$ cat src/rtl/jtdd_adpcm_pkg.sv
// Shared constants and types for the OKI/MSM5205 ADPCM sample writer.
package jtdd_adpcm_pkg;

  localparam int PCM_MAX = 2047;
  localparam int PCM_MIN = -2048;
  localparam int IDX_MAX = 48;

  localparam logic [10:0] STEP_TBL [0:48] = '{
    11'd16,   11'd17,   11'd19,   11'd21,   11'd23,   11'd25,   11'd28,
    11'd31,   11'd34,   11'd37,   11'd41,   11'd45,   11'd50,   11'd55,
    11'd60,   11'd66,   11'd73,   11'd80,   11'd88,   11'd97,   11'd107,
    11'd118,  11'd130,  11'd143,  11'd157,  11'd173,  11'd190,  11'd209,
    11'd230,  11'd253,  11'd279,  11'd307,  11'd337,  11'd371,  11'd408,
    11'd449,  11'd494,  11'd544,  11'd598,  11'd658,  11'd724,  11'd796,
    11'd876,  11'd963,  11'd1060, 11'd1166, 11'd1282, 11'd1411, 11'd1552
  };

  localparam logic signed [4:0] ADJ_TBL [0:7] = '{
    -5'sd1, -5'sd1, -5'sd1, -5'sd1, 5'sd2, 5'sd4, 5'sd6, 5'sd8
  };

  typedef enum logic [1:0] {
    ST_IDLE,
    ST_ENC,
    ST_WRITE,
    ST_FLUSH
  } state_t;

endpackage

$ cat src/rtl/jtdd_adpcm_enc_core.sv
// Five-cycle PCM-to-nibble ADPCM encoder; predictor and step index persist across recordings.
module jtdd_adpcm_enc_core
  import jtdd_adpcm_pkg::*;
#(
  parameter int PCM_W = 12
) (
  input  logic                    clk,
  input  logic                    rst_n,
  input  logic                    accept,
  input  logic signed [PCM_W-1:0] pcm,
  input  logic                    flush_state,
  output logic [3:0]              nibble,
  output logic                    nib_valid
);

  logic signed [PCM_W-1:0] r_pred;
  logic [5:0]              r_idx;
  logic [2:0]              r_cnt;
  logic [PCM_W:0]          r_mag;
  logic                    r_sign;
  logic [2:0]              r_bits;
  logic [3:0]              r_nib;
  logic                    r_nv;

  logic signed [PCM_W:0]   w_diff;
  logic [PCM_W:0]          w_mag;
  logic [10:0]             w_step;
  logic [PCM_W:0]          w_cmp;
  logic [2:0]              w_bit;
  logic                    w_hit;
  logic [PCM_W:0]          w_delta;
  logic signed [PCM_W+1:0] w_sum;
  logic signed [PCM_W-1:0] w_pred_nx;
  logic signed [4:0]       w_adj;
  logic signed [7:0]       w_idx_sum;
  logic [5:0]              w_idx_nx;

  assign w_step = STEP_TBL[r_idx];
  assign w_diff = {pcm[PCM_W-1], pcm} - {r_pred[PCM_W-1], r_pred};
  assign w_mag  = w_diff[PCM_W] ? -w_diff : w_diff;
  assign w_hit  = r_mag >= w_cmp;

  // Serial successive approximation: step, step>>1, step>>2 -> b2, b1, b0.
  always_comb begin
    w_cmp = '0;
    w_bit = '0;
    case (r_cnt)
      3'd1: begin w_cmp = (PCM_W+1)'(w_step);      w_bit = 3'b100; end
      3'd2: begin w_cmp = (PCM_W+1)'(w_step >> 1); w_bit = 3'b010; end
      3'd3: begin w_cmp = (PCM_W+1)'(w_step >> 2); w_bit = 3'b001; end
      default: ;
    endcase
  end

  always_comb begin
    w_delta = (PCM_W+1)'(w_step >> 3);
    if (r_bits[2]) w_delta = w_delta + (PCM_W+1)'(w_step);
    if (r_bits[1]) w_delta = w_delta + (PCM_W+1)'(w_step >> 1);
    if (r_bits[0]) w_delta = w_delta + (PCM_W+1)'(w_step >> 2);
    w_sum = r_sign ? ({{2{r_pred[PCM_W-1]}}, r_pred} - {1'b0, w_delta})
                   : ({{2{r_pred[PCM_W-1]}}, r_pred} + {1'b0, w_delta});
    if (w_sum > PCM_MAX)      w_pred_nx = PCM_W'(PCM_MAX);
    else if (w_sum < PCM_MIN) w_pred_nx = PCM_W'(PCM_MIN);
    else                      w_pred_nx = w_sum[PCM_W-1:0];
  end

  always_comb begin
    w_adj     = ADJ_TBL[r_bits];
    w_idx_sum = {2'b00, r_idx} + {{3{w_adj[4]}}, w_adj};
    if (w_idx_sum < 0)             w_idx_nx = '0;
    else if (w_idx_sum > IDX_MAX)  w_idx_nx = 6'(IDX_MAX);
    else                           w_idx_nx = w_idx_sum[5:0];
  end

  always_ff @(posedge clk or negedge rst_n) begin
    if (!rst_n) begin
      r_pred <= '0;
      r_idx  <= '0;
      r_cnt  <= '0;
      r_mag  <= '0;
      r_sign <= 1'b0;
      r_bits <= '0;
      r_nib  <= '0;
      r_nv   <= 1'b0;
    end else begin
      r_nv <= 1'b0;
      if (flush_state) begin
        r_cnt <= '0;
      end else if (accept && r_cnt == 3'd0) begin
        r_sign <= w_diff[PCM_W];
        r_mag  <= w_mag;
        r_bits <= '0;
        r_cnt  <= 3'd1;
      end else if (r_cnt >= 3'd1 && r_cnt <= 3'd3) begin
        if (w_hit) begin
          r_mag  <= r_mag - w_cmp;
          r_bits <= r_bits | w_bit;
        end
        r_cnt <= r_cnt + 3'd1;
      end else if (r_cnt == 3'd4) begin
        r_pred <= w_pred_nx;
        r_idx  <= w_idx_nx;
        r_nib  <= {r_sign, r_bits};
        r_nv   <= 1'b1;
        r_cnt  <= '0;
      end
    end
  end

  assign nibble    = r_nib;
  assign nib_valid = r_nv;

endmodule

$ cat src/rtl/jtdd_adpcm_enc.sv
// ADPCM sample writer: encodes PCM, packs nibbles high-first and writes 512-byte blocks.
module jtdd_adpcm_enc
  import jtdd_adpcm_pkg::*;
#(
  parameter int PCM_W       = 12,
  parameter int NIB_PER_BLK = 1024
) (
  input  logic                    clk,
  input  logic                    rst_n,
  input  logic                    start,
  input  logic                    stop,
  input  logic [7:0]              blk_start,
  input  logic [7:0]              blk_end,
  input  logic signed [PCM_W-1:0] pcm_in,
  input  logic                    pcm_valid,
  output logic [15:0]             mem_addr,
  output logic [7:0]              mem_din,
  output logic                    mem_we,
  input  logic                    mem_ok,
  output logic                    busy,
  output logic                    done,
  output logic                    overrun
);

  localparam logic [8:0] BYTE_LAST = 9'(NIB_PER_BLK / 2 - 1);

  state_t     r_st;
  logic [7:0] r_blk;
  logic [7:0] r_end;
  logic [8:0] r_byte;
  logic       r_half;
  logic [3:0] r_hi;
  logic [7:0] r_din;
  logic       r_we;
  logic       r_busy;
  logic       r_done;
  logic       r_ovr;
  logic       r_stop_pend;

  logic       w_accept;
  logic       w_flush;
  logic [3:0] w_nib;
  logic       w_nib_valid;
  logic [7:0] w_blk_nx;
  logic [8:0] w_byte_nx;

  assign w_accept  = (r_st == ST_IDLE) && r_busy && pcm_valid && !stop;
  assign w_flush   = (r_st == ST_ENC) && stop;
  assign w_blk_nx  = (r_byte == BYTE_LAST) ? r_blk + 8'd1 : r_blk;
  assign w_byte_nx = (r_byte == BYTE_LAST) ? '0 : r_byte + 9'd1;

  jtdd_adpcm_enc_core #(.PCM_W(PCM_W)) u_core (
    .clk         (clk),
    .rst_n       (rst_n),
    .accept      (w_accept),
    .pcm         (pcm_in),
    .flush_state (w_flush),
    .nibble      (w_nib),
    .nib_valid   (w_nib_valid)
  );

  always_ff @(posedge clk or negedge rst_n) begin
    if (!rst_n) begin
      r_st        <= ST_IDLE;
      r_blk       <= '0;
      r_end       <= '0;
      r_byte      <= '0;
      r_half      <= 1'b0;
      r_hi        <= '0;
      r_din       <= '0;
      r_we        <= 1'b0;
      r_busy      <= 1'b0;
      r_done      <= 1'b0;
      r_ovr       <= 1'b0;
      r_stop_pend <= 1'b0;
    end else begin
      r_done <= 1'b0;
      case (r_st)
        ST_IDLE, ST_ENC: begin
          if (r_st == ST_IDLE && !r_busy) begin
            if (start) begin
              r_blk       <= blk_start;
              r_end       <= blk_end;
              r_byte      <= '0;
              r_half      <= 1'b0;
              r_ovr       <= 1'b0;
              r_stop_pend <= 1'b0;
              if (blk_start == blk_end) r_done <= 1'b1;
              else                      r_busy <= 1'b1;
            end
          end else if (stop) begin
            // Any nibble still in the encoder is dropped; only a stored high nibble is flushed.
            if (r_half) begin
              r_din <= {r_hi, 4'h0};
              r_we  <= 1'b1;
              r_st  <= ST_FLUSH;
            end else begin
              r_busy <= 1'b0;
              r_done <= 1'b1;
              r_st   <= ST_IDLE;
            end
          end else if (r_st == ST_IDLE) begin
            if (w_accept) r_st <= ST_ENC;
          end else begin
            if (pcm_valid) r_ovr <= 1'b1;
            if (w_nib_valid) begin
              if (!r_half) begin
                r_hi   <= w_nib;
                r_half <= 1'b1;
                r_st   <= ST_IDLE;
              end else begin
                r_din  <= {r_hi, w_nib};
                r_half <= 1'b0;
                r_we   <= 1'b1;
                r_st   <= ST_WRITE;
              end
            end
          end
        end
        ST_WRITE: begin
          if (pcm_valid) r_ovr <= 1'b1;
          // A stop during a pending write lets the byte land before finishing.
          if (stop) r_stop_pend <= 1'b1;
          if (r_we && mem_ok) begin
            r_we   <= 1'b0;
            r_byte <= w_byte_nx;
            r_blk  <= w_blk_nx;
            if (w_blk_nx == r_end || r_stop_pend || stop) begin
              r_busy <= 1'b0;
              r_done <= 1'b1;
            end
            r_st <= ST_IDLE;
          end
        end
        ST_FLUSH: begin
          if (r_we && mem_ok) begin
            r_we   <= 1'b0;
            r_byte <= w_byte_nx;
            r_blk  <= w_blk_nx;
            r_half <= 1'b0;
            r_busy <= 1'b0;
            r_done <= 1'b1;
            r_st   <= ST_IDLE;
          end
        end
        default: r_st <= ST_IDLE;
      endcase
    end
  end

  assign mem_addr = {r_blk[6:0], r_byte};
  assign mem_din  = r_din;
  assign mem_we   = r_we;
  assign busy     = r_busy;
  assign done     = r_done;
  assign overrun  = r_ovr;

endmodule

$ cat config.mk
export PLATFORM = ihp-sg13g2
export DESIGN_NAME = jtdd_adpcm_enc
export DESIGN_NICKNAME = d
export VERILOG_FILES = /design/src/rtl/jtdd_adpcm_pkg.sv /design/src/rtl/jtdd_adpcm_enc_core.sv /design/src/rtl/jtdd_adpcm_enc.sv
export SDC_FILE = /design/constraint.sdc
export NUM_CORES = 1
export LEC_CHECK = 0
export ABC_AREA = 1
export ABC_CLOCK_PERIOD_IN_PS = 4850
export BUFFER_PORTS_ARGS = -buffer_cell sg13g2_buf_2
export CAP_MARGIN = 10
export CORE_ASPECT_RATIO = 1.5
export CORE_UTILIZATION = 42
export CTS_CLUSTER_DIAMETER = 120
export DETAILED_ROUTE_END_ITERATION = 10
export GPL_TIMING_DRIVEN = 0
export PLACE_DENSITY = 0.66
export SLEW_MARGIN = 15
export SYNTH_ARGS = -nofsm -noshare
export SYNTH_HDL_FRONTEND = slang
export SYNTH_SLANG_ARGS = --single-unit
export TNS_END_PERCENT = 5
$ cat constraint.sdc
create_clock -name clk -period 4.85 [get_ports clk]
set_clock_uncertainty 0.05 [all_clocks]
set_input_delay 0.97 -clock clk [delete_from_list [all_inputs] [get_ports clk]]
set_output_delay 0.97 -clock clk [all_outputs]
set_load 0.005 [all_outputs]
Yosys cells after proc, flatten, opt, wreduce, memory -nomap -nowiden
Memories as Yosys holds them, arrays and structs flattened.
Cells that the tools add are included.
- flip-flop bits (word level): 88
- latch bits: 0
- bits in writable memories: 0
- ROM bits: 744
- input port bits: 34
- output and inout port bits: 28
- word-level logic and storage cells: 209
- memories: 2
- add/subtract/negate cells: 12
- multiply operators: 0
- div/mod/pow operators: 0
- magnitude comparators: 9
- equality and inequality tests: 30
- shifts and indexed selects: 0
- multiplexer cells: 91
- bitwise gates (word level): 10
- reductions and logical operators: 35
- memories (memory ; words ; width ; rd ports ; clocked after Yosys merged registers in ; write ports ; RTL line ; RTL):
    (name not given) ; 64 ; 11 ; 1 ; 0 ; 0 ; jtdd_adpcm_enc_core.sv:38 ; assign w_step = STEP_TBL[r_idx];
    (name not given) ; 8 ; 5 ; 1 ; 0 ; 0 ; jtdd_adpcm_enc_core.sv:68 ; w_adj = ADJ_TBL[r_bits];
- operator list (operator ; number):
    13-bit 2-to-1 mux ; 7
    8-bit 2-to-1 mux ; 9
    1-bit 2-to-1 mux ; 36
    9-bit 2-to-1 mux ; 4
    11-bit case mux with 3 select lines ; 1
    12-bit 2-to-1 mux ; 2
    11-bit 2-to-1 mux ; 2
    3-bit 2-to-1 mux ; 7
    3-bit != test (second input constant) ; 7
    4-bit AND reduction ; 5
    9-bit case mux with 2 select lines ; 1
    8-bit equality test ; 2
    2-bit 2-to-1 mux ; 8
    2-bit != test (second input constant) ; 8
    8-bit case mux with 2 select lines ; 1
    14-bit by 13-bit adder with 14-bit output ; 1
    14-bit by 12-bit greater-than comparator with 1-bit output (second input constant) ; 1
    14-bit by 12-bit < comparator with 1-bit output (second input constant) ; 1
    14-bit 2-to-1 mux ; 1
    14-bit by 13-bit subtractor with 14-bit output ; 1
    13-bit by 10-bit adder with 13-bit output ; 1
    13-bit by 9-bit adder with 13-bit output ; 1
    13-bit by 11-bit >= comparator with 1-bit output ; 1
    13-bit negation ; 1
    other kinds (45) ; 78

Logic depth before layout (Yosys ltp)
Gate-level depths: netlist of run 1.
- depth after elaboration: 15
- gate-level depth with buffers: 54
- mapped depth without buffers: 52

Hierarchy
From an unflattened synthesis of run 1, not the netlist that was laid out.
- cell total of the unflattened synthesis: 1420
- area total of the unflattened synthesis: 16637.7 um^2
- by module, submodules not included (module ; times used ; cells an instance ; area an instance (um^2)):
    jtdd_adpcm_enc_core ; 1 ; 1092 ; 12029.2
    jtdd_adpcm_enc ; 1 ; 328 ; 4608.5

Least setup slack after synthesis of run 1
OpenSTA, ideal clock, no wires.
- path type: register to register
- from: register u_core.r_idx[1]
- to: register u_core.r_pred[0]
- arrival: 3.366 ns
- slack: 1.316 ns
- stages on the path, launching flop included: 46
- path buffers: 2
- clock period less this slack: 3.534 ns
- cells stage by stage: dfrbpq_1 buf_16 inv_16 nand2_2 nand3_1 and2_1 o21ai_1 nand2_2 inv_8 xnor2_1 nand2_2 nand3_1 nand3_1 nand3_1 buf_2 nand2_2 nand2_2 nand3_1 (+10 left out) nand2_1 nand2_2 nand2_2 xnor2_1 nand2_2 nand2_2 nand2_2 nand2_2 nand2_2 nand2_2 nand3_1 nand2_2 nand2_2 a21oi_2 nand2_2 nor2_2 nor2b_2 nand2_2
- word-level cells in the longest chain between the ends: 15
- ends and longest elaborated chain (item ; RTL line ; RTL):
    from (decl) ; jtdd_adpcm_enc_core.sv:17 ; logic [5:0] r_idx;
    from (signal assigned) ; jtdd_adpcm_enc_core.sv:102 ; r_idx <= w_idx_nx;
    6-bit inverter with 7-bit output (implied by the code) * ; jtdd_adpcm_enc_core.sv:38 ;
    memory read 64 x 11 bit * ; - ;
    11-bit 2-to-1 mux (implied by the code) * (2 in a row) ; jtdd_adpcm_enc_core.sv:38 ;
    8-bit by 11-bit adder with 12-bit output ; jtdd_adpcm_enc_core.sv:57 ; if (r_bits[2]) w_delta = w_delta + (PCM_W+1)'(w_step);
    13-bit 2-to-1 mux ; jtdd_adpcm_enc_core.sv:57 ;
    13-bit by 10-bit adder with 13-bit output ; jtdd_adpcm_enc_core.sv:58 ; if (r_bits[1]) w_delta = w_delta + (PCM_W+1)'(w_step >> 1);
    13-bit 2-to-1 mux ; jtdd_adpcm_enc_core.sv:58 ;
    13-bit by 9-bit adder with 13-bit output ; jtdd_adpcm_enc_core.sv:59 ; if (r_bits[0]) w_delta = w_delta + (PCM_W+1)'(w_step >> 2);
    13-bit 2-to-1 mux * ; jtdd_adpcm_enc_core.sv:59 ;
    14-bit by 13-bit adder with 14-bit output or 14-bit by 13-bit subtractor with 14-bit output (tied branches) ; jtdd_adpcm_enc_core.sv:61, jtdd_adpcm_enc_core.sv:60 ;
    14-bit 2-to-1 mux * ; jtdd_adpcm_enc_core.sv:60 ; w_sum = r_sign ? ({{2{r_pred[PCM_W-1]}}, r_pred} - {1'b0, w_delta})
    14-bit by 12-bit < comparator with 1-bit output ; jtdd_adpcm_enc_core.sv:63 ; else if (w_sum < PCM_MIN) w_pred_nx = PCM_W'(PCM_MIN);
    12-bit 2-to-1 mux ; jtdd_adpcm_enc_core.sv:63 ;
    12-bit 2-to-1 mux * ; jtdd_adpcm_enc_core.sv:62 ; if (w_sum > PCM_MAX) w_pred_nx = PCM_W'(PCM_MAX);
    to (signal assigned) ; jtdd_adpcm_enc_core.sv:101 ; r_pred <= w_pred_nx;
    to (decl) ; jtdd_adpcm_enc_core.sv:16 ; logic signed [PCM_W-1:0] r_pred;
Mark *: on every way between the ends. The rest lies on a longest branch, timed or not. The select of a mux whose other input is x is not followed.
A chain may end at the register's enable or synchronous reset.

Worst setup path in the final report of run 1
- from: register u_core.r_idx[0]
- to: register u_core.r_pred[1]
The elaborated chain is that of the path after synthesis.

==> results.sh, run 1 <==
export IMPL_drt_vias_per_instance=6.150
export IMPL_postRouteWirelength_mm=35.61
export IMPL_route_layer_metal2_wl_mm=19.55
export IMPL_synth_seq_area_share_pct=26.63
export IMPL_ys_ff_latch=88
export IMPL_layout_worst_path_cycle_share_pct=91.44
export IMPL_cp_arrival_ns=4.56
export IMPL_portBuffers=60
export IMPL_metal3_usage_pct=11.85
export IMPL_numCtsBuffers=17
export IMPL_grtUsagemetal4_pct=0.5738
export IMPL_rsz0062_at_grt="false"
export IMPL_holdBufCountCts=0
export IMPL_cap_violations=0
export IMPL_route_metal4_wl_mm=2.500
export IMPL_ctsHtreeMaxLevel=4
export IMPL_period_needed_ns=4.435
export IMPL_post_place_ws_ns=0.1876
export IMPL_endpoint_kind="flop"
export IMPL_worstMarginPinSlew_ns=0.3337
export IMPL_gp_congestion=0.5018
export IMPL_grtUsageTotal_pct=8.830
export IMPL_path_class="flop to flop"
export IMPL_nWellTaps=0
export IMPL_hold_class="flop to flop"
export IMPL_worst_slack_ns=0.4153
export IMPL_required_ns=4.98
export IMPL_wl_per_cell_um=23.37
export IMPL_drv_fanout=1
export IMPL_slowest_delay_ns=0.21
export IMPL_syn_to_final_growth_pct=10.94
export IMPL_die_width_um=195.3
export IMPL_yosysTopAreaCell="dfrbpq_1"
export IMPL_setup_violations=0
export IMPL_synth_cells=1382
export IMPL_cts_resized=0
export IMPL_drive_gt1_share_pct=16.60
export IMPL_clk_latency_ns=0.30
export IMPL_cp_top_family="simple AND/OR/NAND/NOR gates"
export IMPL_violations="fanout limit"
export IMPL_first_global_vias=8843
export IMPL_status="finished, violations left"
export IMPL_cts_tree="built"
export IMPL_final_area_mm2=0.01796
export IMPL_worst_path_buf_inv=6
export IMPL_clock_sinks=88
export IMPL_fmax_mhz=225.5
export IMPL_grt_busiest_layer="Metal2"
export IMPL_synth_cell_types=37
export IMPL_clk_pin_slew_ns=0.03
export IMPL_use_metal2_pct=24.40
export IMPL_hold_viol_final=0
export IMPL_final_max_slew_viol_count=0
export IMPL_crit_path_frequent_cell="nand2_2"
export IMPL_synth_nets=1416
export IMPL_relSlewSlack_pct=86.69
export IMPL_fin_nets=1552
export IMPL_cts_setup_buffers=0
export IMPL_synth_top_cell_area_share_pct=26.63
export IMPL_avgSynthCellArea_um2=11.71
export IMPL_ant_nets=0
export IMPL_cpMaxStageDelayCell="dfrbpq_1"
export IMPL_timing_setup_tns_ns=0
export IMPL_yosysWarnings=1
export IMPL_die_area_mm2=0.05380
export IMPL_hpwlAfterDp_mm=29.68
export IMPL_dr_first_iter_drc_count=542
export IMPL_wl_metal3_mm=13.56
export IMPL_synth_area_mm2=0.01619
export IMPL_start_util_pct=42.53
export IMPL_coreArea_mm2=0.03806
export IMPL_overflow=0
export IMPL_clockBufferDepth=2
export IMPL_dr_pass1_iters=5
export IMPL_setup_worst_path_start_class="flop"
export IMPL_ios=62
export IMPL_grt_max_degree=17
export IMPL_fill_cells=2397
export IMPL_placed_area_mm2=0.01715
export IMPL_root_buffer="buf_8"
export IMPL_die_height_um=275.5
export IMPL_synth_top_cells_by_area="dfrbpq_1, nand2_1, nand3_1"
export IMPL_vias=9373
export IMPL_grt_pass1_wl_mm=56.30
export IMPL_antenna_found_initial=0
export IMPL_row_count=63
export IMPL_final_core_util_pct=47.19
export IMPL_drc=0
export IMPL_path_max_fanout=8
export IMPL_antenna_cells=0
==> cell usage after synthesis (all sizes together) <==
cell      n
o21ai    84
inv     149
a21o     14
nand3b    5
nand4    13
xor2     31
nand3   139
nand2b   34
nor3     15
xnor2    64
nand2   401
a22oi     6
nor4      3
and2      7
and3      1
nor2b    30
nor2    114
dfrbpq   88
or2       1
a21oi    99
mux2     13
a221oi    8
buf      62
or3       1
==> cells in the final DEF, fill, tap and decap left out, types with 31 or more instances in the layout <==
cell / n
a21oi_1: 92
buf_1: 81
buf_2: 73
dfrbpq_1: 88
inv_1: 142
nand2_1: 308
nand2_2: 93
nand2b_1: 31
nand3_1: 139
nor2_1: 103
o21ai_1: 84
xnor2_1: 64
xor2_1: 31
==> per-stage QoR <==
step,hold WS (ns),cells
2_1_floorplan,0.2142,1382
3_3_place_gp,0.2245,1442
3_5_place_dp,0.2292,1499
4_1_cts,0.2376,1524
5_1_grt,0.2312,1524
6_report,0.2389,1524
==> logic make-up (layout without fill, tap and decap cells) <==
group           Yosys count  after routing  synth area share (%)
simple gates            764            764                 40.01
mux                      13             13                 1.457
xor+xnor                 95             95                 8.517
buf+inv                 211            353                 10.68
flops                    88             88                 26.63
compound gates          211            211                 12.71
==> flip-flops by register name, indices dropped and copies added (netlist names), 4 cells and up <==
name / cells
u_core.r_idx: 6
r_end: 8
u_core.nibble: 4
mem_din: 8
r_blk: 8
r_hi: 4
u_core.r_mag: 13
u_core.r_pred: 12
r_byte: 9
==> worst paths after layout <==
check	from	slack, ns	to	cells past startpoint
setup / recovery	u_core.r_idx[0]	0.42	u_core.r_pred[1]	46
hold / removal	u_core.r_mag[12]	0.24	u_core.r_mag[12]	1
setup reg to reg	u_core.r_idx[0]	0.42	u_core.r_pred[1]	46
hold reg to reg	u_core.r_mag[12]	0.24	u_core.r_mag[12]	1
max in group asynchronous	rst_n	3.05	r_blk[6]	5
min in group asynchronous	rst_n	1.09	r_st[1]	3
==> layer usage <==
metal   vias up  share of wire, %
Metal5        -                 0
Metal3      301                38
Metal1     4796                 -
Metal2     4276                55
Metal4        0               7.0
==> area by class of cell <==
| type | count | area [µm²] | area share, % |
|---|---|---|---|
| Buffer | 62 | 841.9 | 4.687 |
| Clock buffer | 17 | 749.3 | 4.172 |
| Clock inverter | 8 | 43.55 | 0.2424 |
| Inverter | 149 | 887.2 | 4.940 |
| Timing Repair Buffer | 117 | 978.0 | 5.445 |
| Multi-Input combinational cell | 1083 | 10150 | 56.51 |
| Sequential cell | 88 | 4311 | 24.00 |
Power of run 1 is not shown: default switching activity piles up to over one toggle a cycle in this logic, so the estimate is an artifact.
==> run 2: changes to the inputs <==
--- a/config.mk
+++ b/config.mk
@@ -13,7 +13,6 @@
 export CORE_UTILIZATION = 42
 export CTS_CLUSTER_DIAMETER = 120
 export DETAILED_ROUTE_END_ITERATION = 10
-export GPL_TIMING_DRIVEN = 0
 export PLACE_DENSITY = 0.66
 export SLEW_MARGIN = 15
 export SYNTH_ARGS = -nofsm -noshare
==> run 2 against run 1 <==
The run still ends with fanout limit unresolved. Non-clock buffer count is 48 lower. First-iteration DRC count rose by 16%. Die area stayed put. Global-route usage fell by 0.67 points.
==> results.sh, run 2 (synthesized netlist as in run 1, its figures left out) <==
export IMPL_postRouteWirelength_mm=33.38
export IMPL_hold_viol_final=0
export IMPL_placed_area_mm2=0.01639
export IMPL_die_width_um=195.3
export IMPL_gp_congestion=0.5022
export IMPL_largest_reg_flops=13
export IMPL_ant_nets=0
export IMPL_layout_cells_most_common_list="nand2_1, inv_1, nand3_1"
export IMPL_violations="fanout limit"
export IMPL_setup_worst_path_start_class="flop"
export IMPL_final_seq_area_mm2=0.004313
export IMPL_cp_arrival_ns=4.48
export IMPL_fin_nets=1504
export IMPL_relSlewSlack_pct=73.52
export IMPL_ios=62
export IMPL_hold_class="flop to flop"
export IMPL_first_global_vias=8329
export IMPL_top_register="u_core.r_mag"
export IMPL_portBuffers=61
export IMPL_fmax_mhz=229.8
export IMPL_die_height_um=275.5
export IMPL_clk_latency_ns=0.30
export IMPL_clockBufferDepth=2
export IMPL_placedCellCount=1448
export IMPL_row_count=63
export IMPL_syn_to_final_growth_pct=6.355
export IMPL_timing_setup_tns_ns=0
export IMPL_status="finished, violations left"
export IMPL_required_ns=4.98
export IMPL_vias=9052
export IMPL_clock_sinks=88
export IMPL_worstMarginPinSlew_ns=0.6640
export IMPL_slowest_delay_ns=0.22
export IMPL_nWellTaps=0
export IMPL_drc=0
export IMPL_drt_vias_per_instance=6.133
export IMPL_hold_slack_ns=0.2380
export IMPL_period_needed_ns=4.352
export IMPL_final_max_slew_viol_count=0
export IMPL_dr_first_iter_drc_count=629
export IMPL_final_area_mm2=0.01722
export IMPL_start_util_pct=42.53
export IMPL_wl_per_cell_um=22.62
export IMPL_die_area_mm2=0.05380
export IMPL_layout_worst_path_cycle_share_pct=89.72
export IMPL_path_max_fanout=8
export IMPL_clk_pin_slew_ns=0.03
export IMPL_cap_violations=0
export IMPL_dr_pass1_iters=6
export IMPL_route_metal4_wl_mm=2.067
export IMPL_endpoint_kind="flop"
export IMPL_crit_path_frequent_cell="nand2_1"
export IMPL_antenna_found_initial=0
export IMPL_hp_start="u_core.nibble[0]"
export IMPL_drv_fanout=1
export IMPL_layout_commonest_cell="nand2_1"
export IMPL_largest_registers="u_core.r_mag (13), u_core.r_pred (12), r_byte (9)"
export IMPL_grtUsageTotal_pct=8.157
export IMPL_setup_violations=0
export IMPL_drive_gt1_share_pct=15.04
export IMPL_numCtsBuffers=17
export IMPL_timing_rr_start="u_core.r_idx[2]"
export IMPL_path_class="flop to flop"
export IMPL_overflow=0
export IMPL_root_buffer="buf_8"
export IMPL_ctsHtreeMaxLevel=4
export IMPL_coreArea_mm2=0.03806
export IMPL_grt_max_degree=17
export IMPL_route_layer_metal2_wl_mm=18.53
export IMPL_grt_pass1_wl_mm=52.52
export IMPL_wl_metal3_mm=12.75
export IMPL_antenna_cells=0
export IMPL_hpwlAfterDp_mm=27.52
export IMPL_multiInputGateArea_mm2=0.01015
export IMPL_cts_tree="built"
export IMPL_cpMaxStageDelayCell="dfrbpq_1"
export IMPL_fill_cells=2446
export IMPL_cp_startpoint="u_core.r_idx[2]"
export IMPL_fin_cells=1476
## run 2: cell count changes in the layout (fill, tap and decap cells not counted), sizes merged
cell	before	now
buf	196	148
## run 2: worst max-delay path, delay by kind of cell, from the launching register on
| kind | cells | cell delay [ns] |
|---|---|---|
| and+or+nand+nor | 25 | 2.33 |
| DFF | 1 | 0.22 |
| buffers and inverters | 6 | 0.74 |
| xor gates and xnor gates | 3 | 0.44 |
| AOI/OAI and AO/OA | 4 | 0.44 |
## run 2: final cells by class
cell class	instances	area share, %
Multi-Input combinational cell	1083	58.95
Sequential cell	88	25.05
Timing Repair Buffer	131	6.249
Inverter	149	5.153
Clock buffer	17	4.352
Clock inverter	8	0.2529
## run 2: metal layers
metal   track usage [%]  vias to the layer above  share of wire [%]
Metal3            10.96                      301                 38
Metal2            22.85                     4055                 56
Metal5                0                        -               0.12
Metal4           0.1967                        4                6.2
Metal1                -                     4692                  -
## run 2: repair_timing
action / CTS / global route
hold buffers: 0 / 0
hold endpoints to repair: 0 / 0
resized for setup: 0 / 4
setup buffers: 0 / 3
endpoints found under the setup margin: 0 / 11
## run 2: worst paths after layout
check,to,slack [ns],depth (start not counted)
setup / recovery,u_core.r_pred[4],0.50,38
hold / removal,u_core.nibble[0],0.24,2
setup reg to reg,u_core.r_pred[4],0.50,38
hold reg to reg,u_core.nibble[0],0.24,2
max in group asynchronous,u_core.r_pred[1],2.83,5
min in group asynchronous,u_core.nib_valid,1.02,2
## run 2: per-stage QoR
step           utilization [%]  setup WS (ns)
2_1_floorplan                -          1.316
3_3_place_gp             43.06         0.3558
3_5_place_dp             43.06         0.2435
4_1_cts                  45.14         0.1957
5_1_grt                  45.24      -0.001381
6_report                 45.24         0.4985
Power of run 2 is left out for the same reason.
==> run 3: changes to the inputs <==
--- a/config.mk
+++ b/config.mk
@@ -6,14 +6,14 @@
 export NUM_CORES = 1
 export LEC_CHECK = 0
 export ABC_AREA = 1
-export ABC_CLOCK_PERIOD_IN_PS = 4850
+export ABC_CLOCK_PERIOD_IN_PS = 3700
 export BUFFER_PORTS_ARGS = -buffer_cell sg13g2_buf_2
 export CAP_MARGIN = 10
 export CORE_ASPECT_RATIO = 1.5
 export CORE_UTILIZATION = 42
 export CTS_CLUSTER_DIAMETER = 120
 export DETAILED_ROUTE_END_ITERATION = 10
-export PLACE_DENSITY = 0.66
+export PLACE_DENSITY = 0.68
 export SLEW_MARGIN = 15
 export SYNTH_ARGS = -nofsm -noshare
 export SYNTH_HDL_FRONTEND = slang
==> constraint.sdc (replaced) <==
create_clock -name clk -period 3.7 [get_ports clk]
set_clock_uncertainty 0.05 [all_clocks]
set_input_delay 0.74 -clock clk [delete_from_list [all_inputs] [get_ports clk]]
set_output_delay 0.74 -clock clk [all_outputs]
set_load 0.005 [all_outputs]
==> run 3 against run 2 <==
The flow finishes with violations (fanout limit, setup timing). Sequential share of layout area fell by 3.1 points. Non-clock buffer count rose by 279. Fmax rose by 6.8%. Core utilization rose by 6.4 points. Die area did not move. Routed wire length rose by 11%. Highest routed layer unchanged. Cell count rose by 19%. Critical path type unchanged. Final area rose by 14%. Critical path depth rose by 4. Register-to-register slack got worse by 0.87 ns. Clock-buffer cell count did not move.
==> results.sh, run 3 (synthesized netlist as in run 1, its figures left out) <==
export IMPL_status="finished, violations left"
export IMPL_violations="fanout limit, setup timing"
export IMPL_grt_busiest_layer="Metal2"
export IMPL_clk_latency_ns=0.30
export IMPL_setup_worst_path_start_class="flop"
export IMPL_portBuffers=61
export IMPL_antenna_found_initial=0
export IMPL_row_count=63
export IMPL_layout_commonest_cell="buf_1"
export IMPL_path_class="flop to flop"
export IMPL_final_area_mm2=0.01966
export IMPL_period_needed_ns=4.074
export IMPL_fin_nets=1783
export IMPL_coreArea_mm2=0.03806
export IMPL_grtUsageTotal_pct=8.969
export IMPL_vias=10120
export IMPL_cp_arrival_ns=4.19
export IMPL_antenna_cells=0
export IMPL_hold_viol_final=0
export IMPL_largest_registers="u_core.r_mag (13), u_core.r_pred (12), r_byte (9)"
export IMPL_ant_nets=0
export IMPL_post_place_ws_ns=-0.2664
export IMPL_clk_pin_slew_ns=0.03
export IMPL_placedCellCount=1657
export IMPL_layout_cells_most_common_list="buf_1, nand2_1, inv_1"
export IMPL_worst_path_buf_inv=5
export IMPL_drt_vias_per_instance=5.764
export IMPL_first_global_vias=9417
export IMPL_drive_gt1_share_pct=17.15
export IMPL_drv_fanout=1
export IMPL_crit_path_frequent_cell="nand2_2"
export IMPL_endpoint_kind="flop"
export IMPL_postRouteWirelength_mm=37.08
export IMPL_clock_sinks=88
export IMPL_multiInputGateArea_mm2=0.01034
export IMPL_placed_area_mm2=0.01806
export IMPL_final_max_slew_viol_count=0
export IMPL_metal3_usage_pct=11.85
export IMPL_cts_tree="built"
export IMPL_grt_pass1_wl_mm=58.26
export IMPL_layout_worst_path_cycle_share_pct=110.1
export IMPL_use_metal2_pct=24.91
export IMPL_cpMaxStageDelayCell="dfrbpq_1"
export IMPL_grtUsagemetal4_pct=0.6886
export IMPL_slowest_delay_ns=0.18
export IMPL_die_area_mm2=0.05380
export IMPL_relSlewSlack_pct=77.16
export IMPL_cap_violations=0
export IMPL_start_util_pct=42.53
export IMPL_drc=0
export IMPL_final_seq_area_mm2=0.004316
export IMPL_fmax_mhz=245.5
export IMPL_cp_top_family="simple AND/OR/NAND/NOR gates"
export IMPL_clockBufferDepth=2
export IMPL_setup_violations=12
export IMPL_path_max_fanout=8
export IMPL_wl_per_cell_um=21.13
export IMPL_fill_cells=2351
export IMPL_largest_reg_flops=13
export IMPL_dr_pass1_iters=5
export IMPL_dr_first_iter_drc_count=756
export IMPL_syn_to_final_growth_pct=21.45
export IMPL_gp_congestion=0.5070
export IMPL_numCtsBuffers=17
export IMPL_hpwlAfterDp_mm=29.34
export IMPL_overflow=0
export IMPL_worstMarginPinSlew_ns=0.5728
export IMPL_worst_slack_ns=-0.3739
export IMPL_required_ns=3.82
export IMPL_die_width_um=195.3
export IMPL_ios=62
export IMPL_timing_setup_tns_ns=-4.258
export IMPL_fin_cells=1755
export IMPL_top_register="u_core.r_mag"
export IMPL_grt_max_degree=17
export IMPL_nWellTaps=0
export IMPL_root_buffer="buf_8"
export IMPL_die_height_um=275.5
export IMPL_holdBufCountCts=0
export IMPL_ctsHtreeMaxLevel=4
export IMPL_hold_class="flop to flop"
export IMPL_rsz0062_at_grt="true"
run 3: changes by cell type in the layout (fill, tap and decap cells not counted), sizes merged:
cell	before	now
buf	148	427
run 3: per-stage QoR:
stage / util, % / hold slack, ns
global route: 51.66 / 0.2553
finish: 51.66 / 0.2341
CTS: 50.69 / 0.2365
floorplan: - / 0.2142
detailed placement: 47.43 / 0.2274
global placement: 47.43 / 0.2254
run 3: layout make-up:
type / count / share of cell area, %
multi-input combinational: 1083 / 52.61
sequential: 88 / 21.95
timing repair buffer: 410 / 16.88
inverter: 149 / 4.531
clock buffer: 17 / 3.811
clock inverter: 8 / 0.2215
run 3: final timing paths:
path,cells after the start,startpoint,endpoint,slack (ns)
max in group asynchronous,4,rst_n,u_core.r_pred[4],2.17
setup reg to reg,42,u_core.r_idx[1],u_core.r_pred[6],-0.37
setup / recovery,42,u_core.r_idx[1],u_core.r_pred[6],-0.37
min in group asynchronous,1,rst_n,r_end[3],0.63
hold reg to reg,1,u_core.r_mag[12],u_core.r_mag[12],0.23
hold / removal,1,u_core.r_mag[12],u_core.r_mag[12],0.23
run 3: worst reg2reg max path, delay by kind of cell, from the launching register on:
family / cells / stage delay, ns
AOI/OAI and AO/OA: 3 / 0.33
xor gates and xnor gates: 3 / 0.36
buffers and inverters: 5 / 0.43
DFF: 1 / 0.18
and+or+nand+nor: 31 / 2.62
run 3: repair_timing:
action / in CTS / in global routing
endpoints found under the setup margin: 12 / 28
resized for setup: 22 / 43
pin swaps: 35 / 52
setup buffers: 50 / 26
run 3: routing by layer:
metal,wire length (µm),up-vias,share of wire (%)
Metal5,14,-,0.038
Metal2,20880,4502,56
Metal4,2621,4,7.1
Metal3,13570,366,37
Metal1,-,5244,-
Power of run 3 is left out for the same reason.
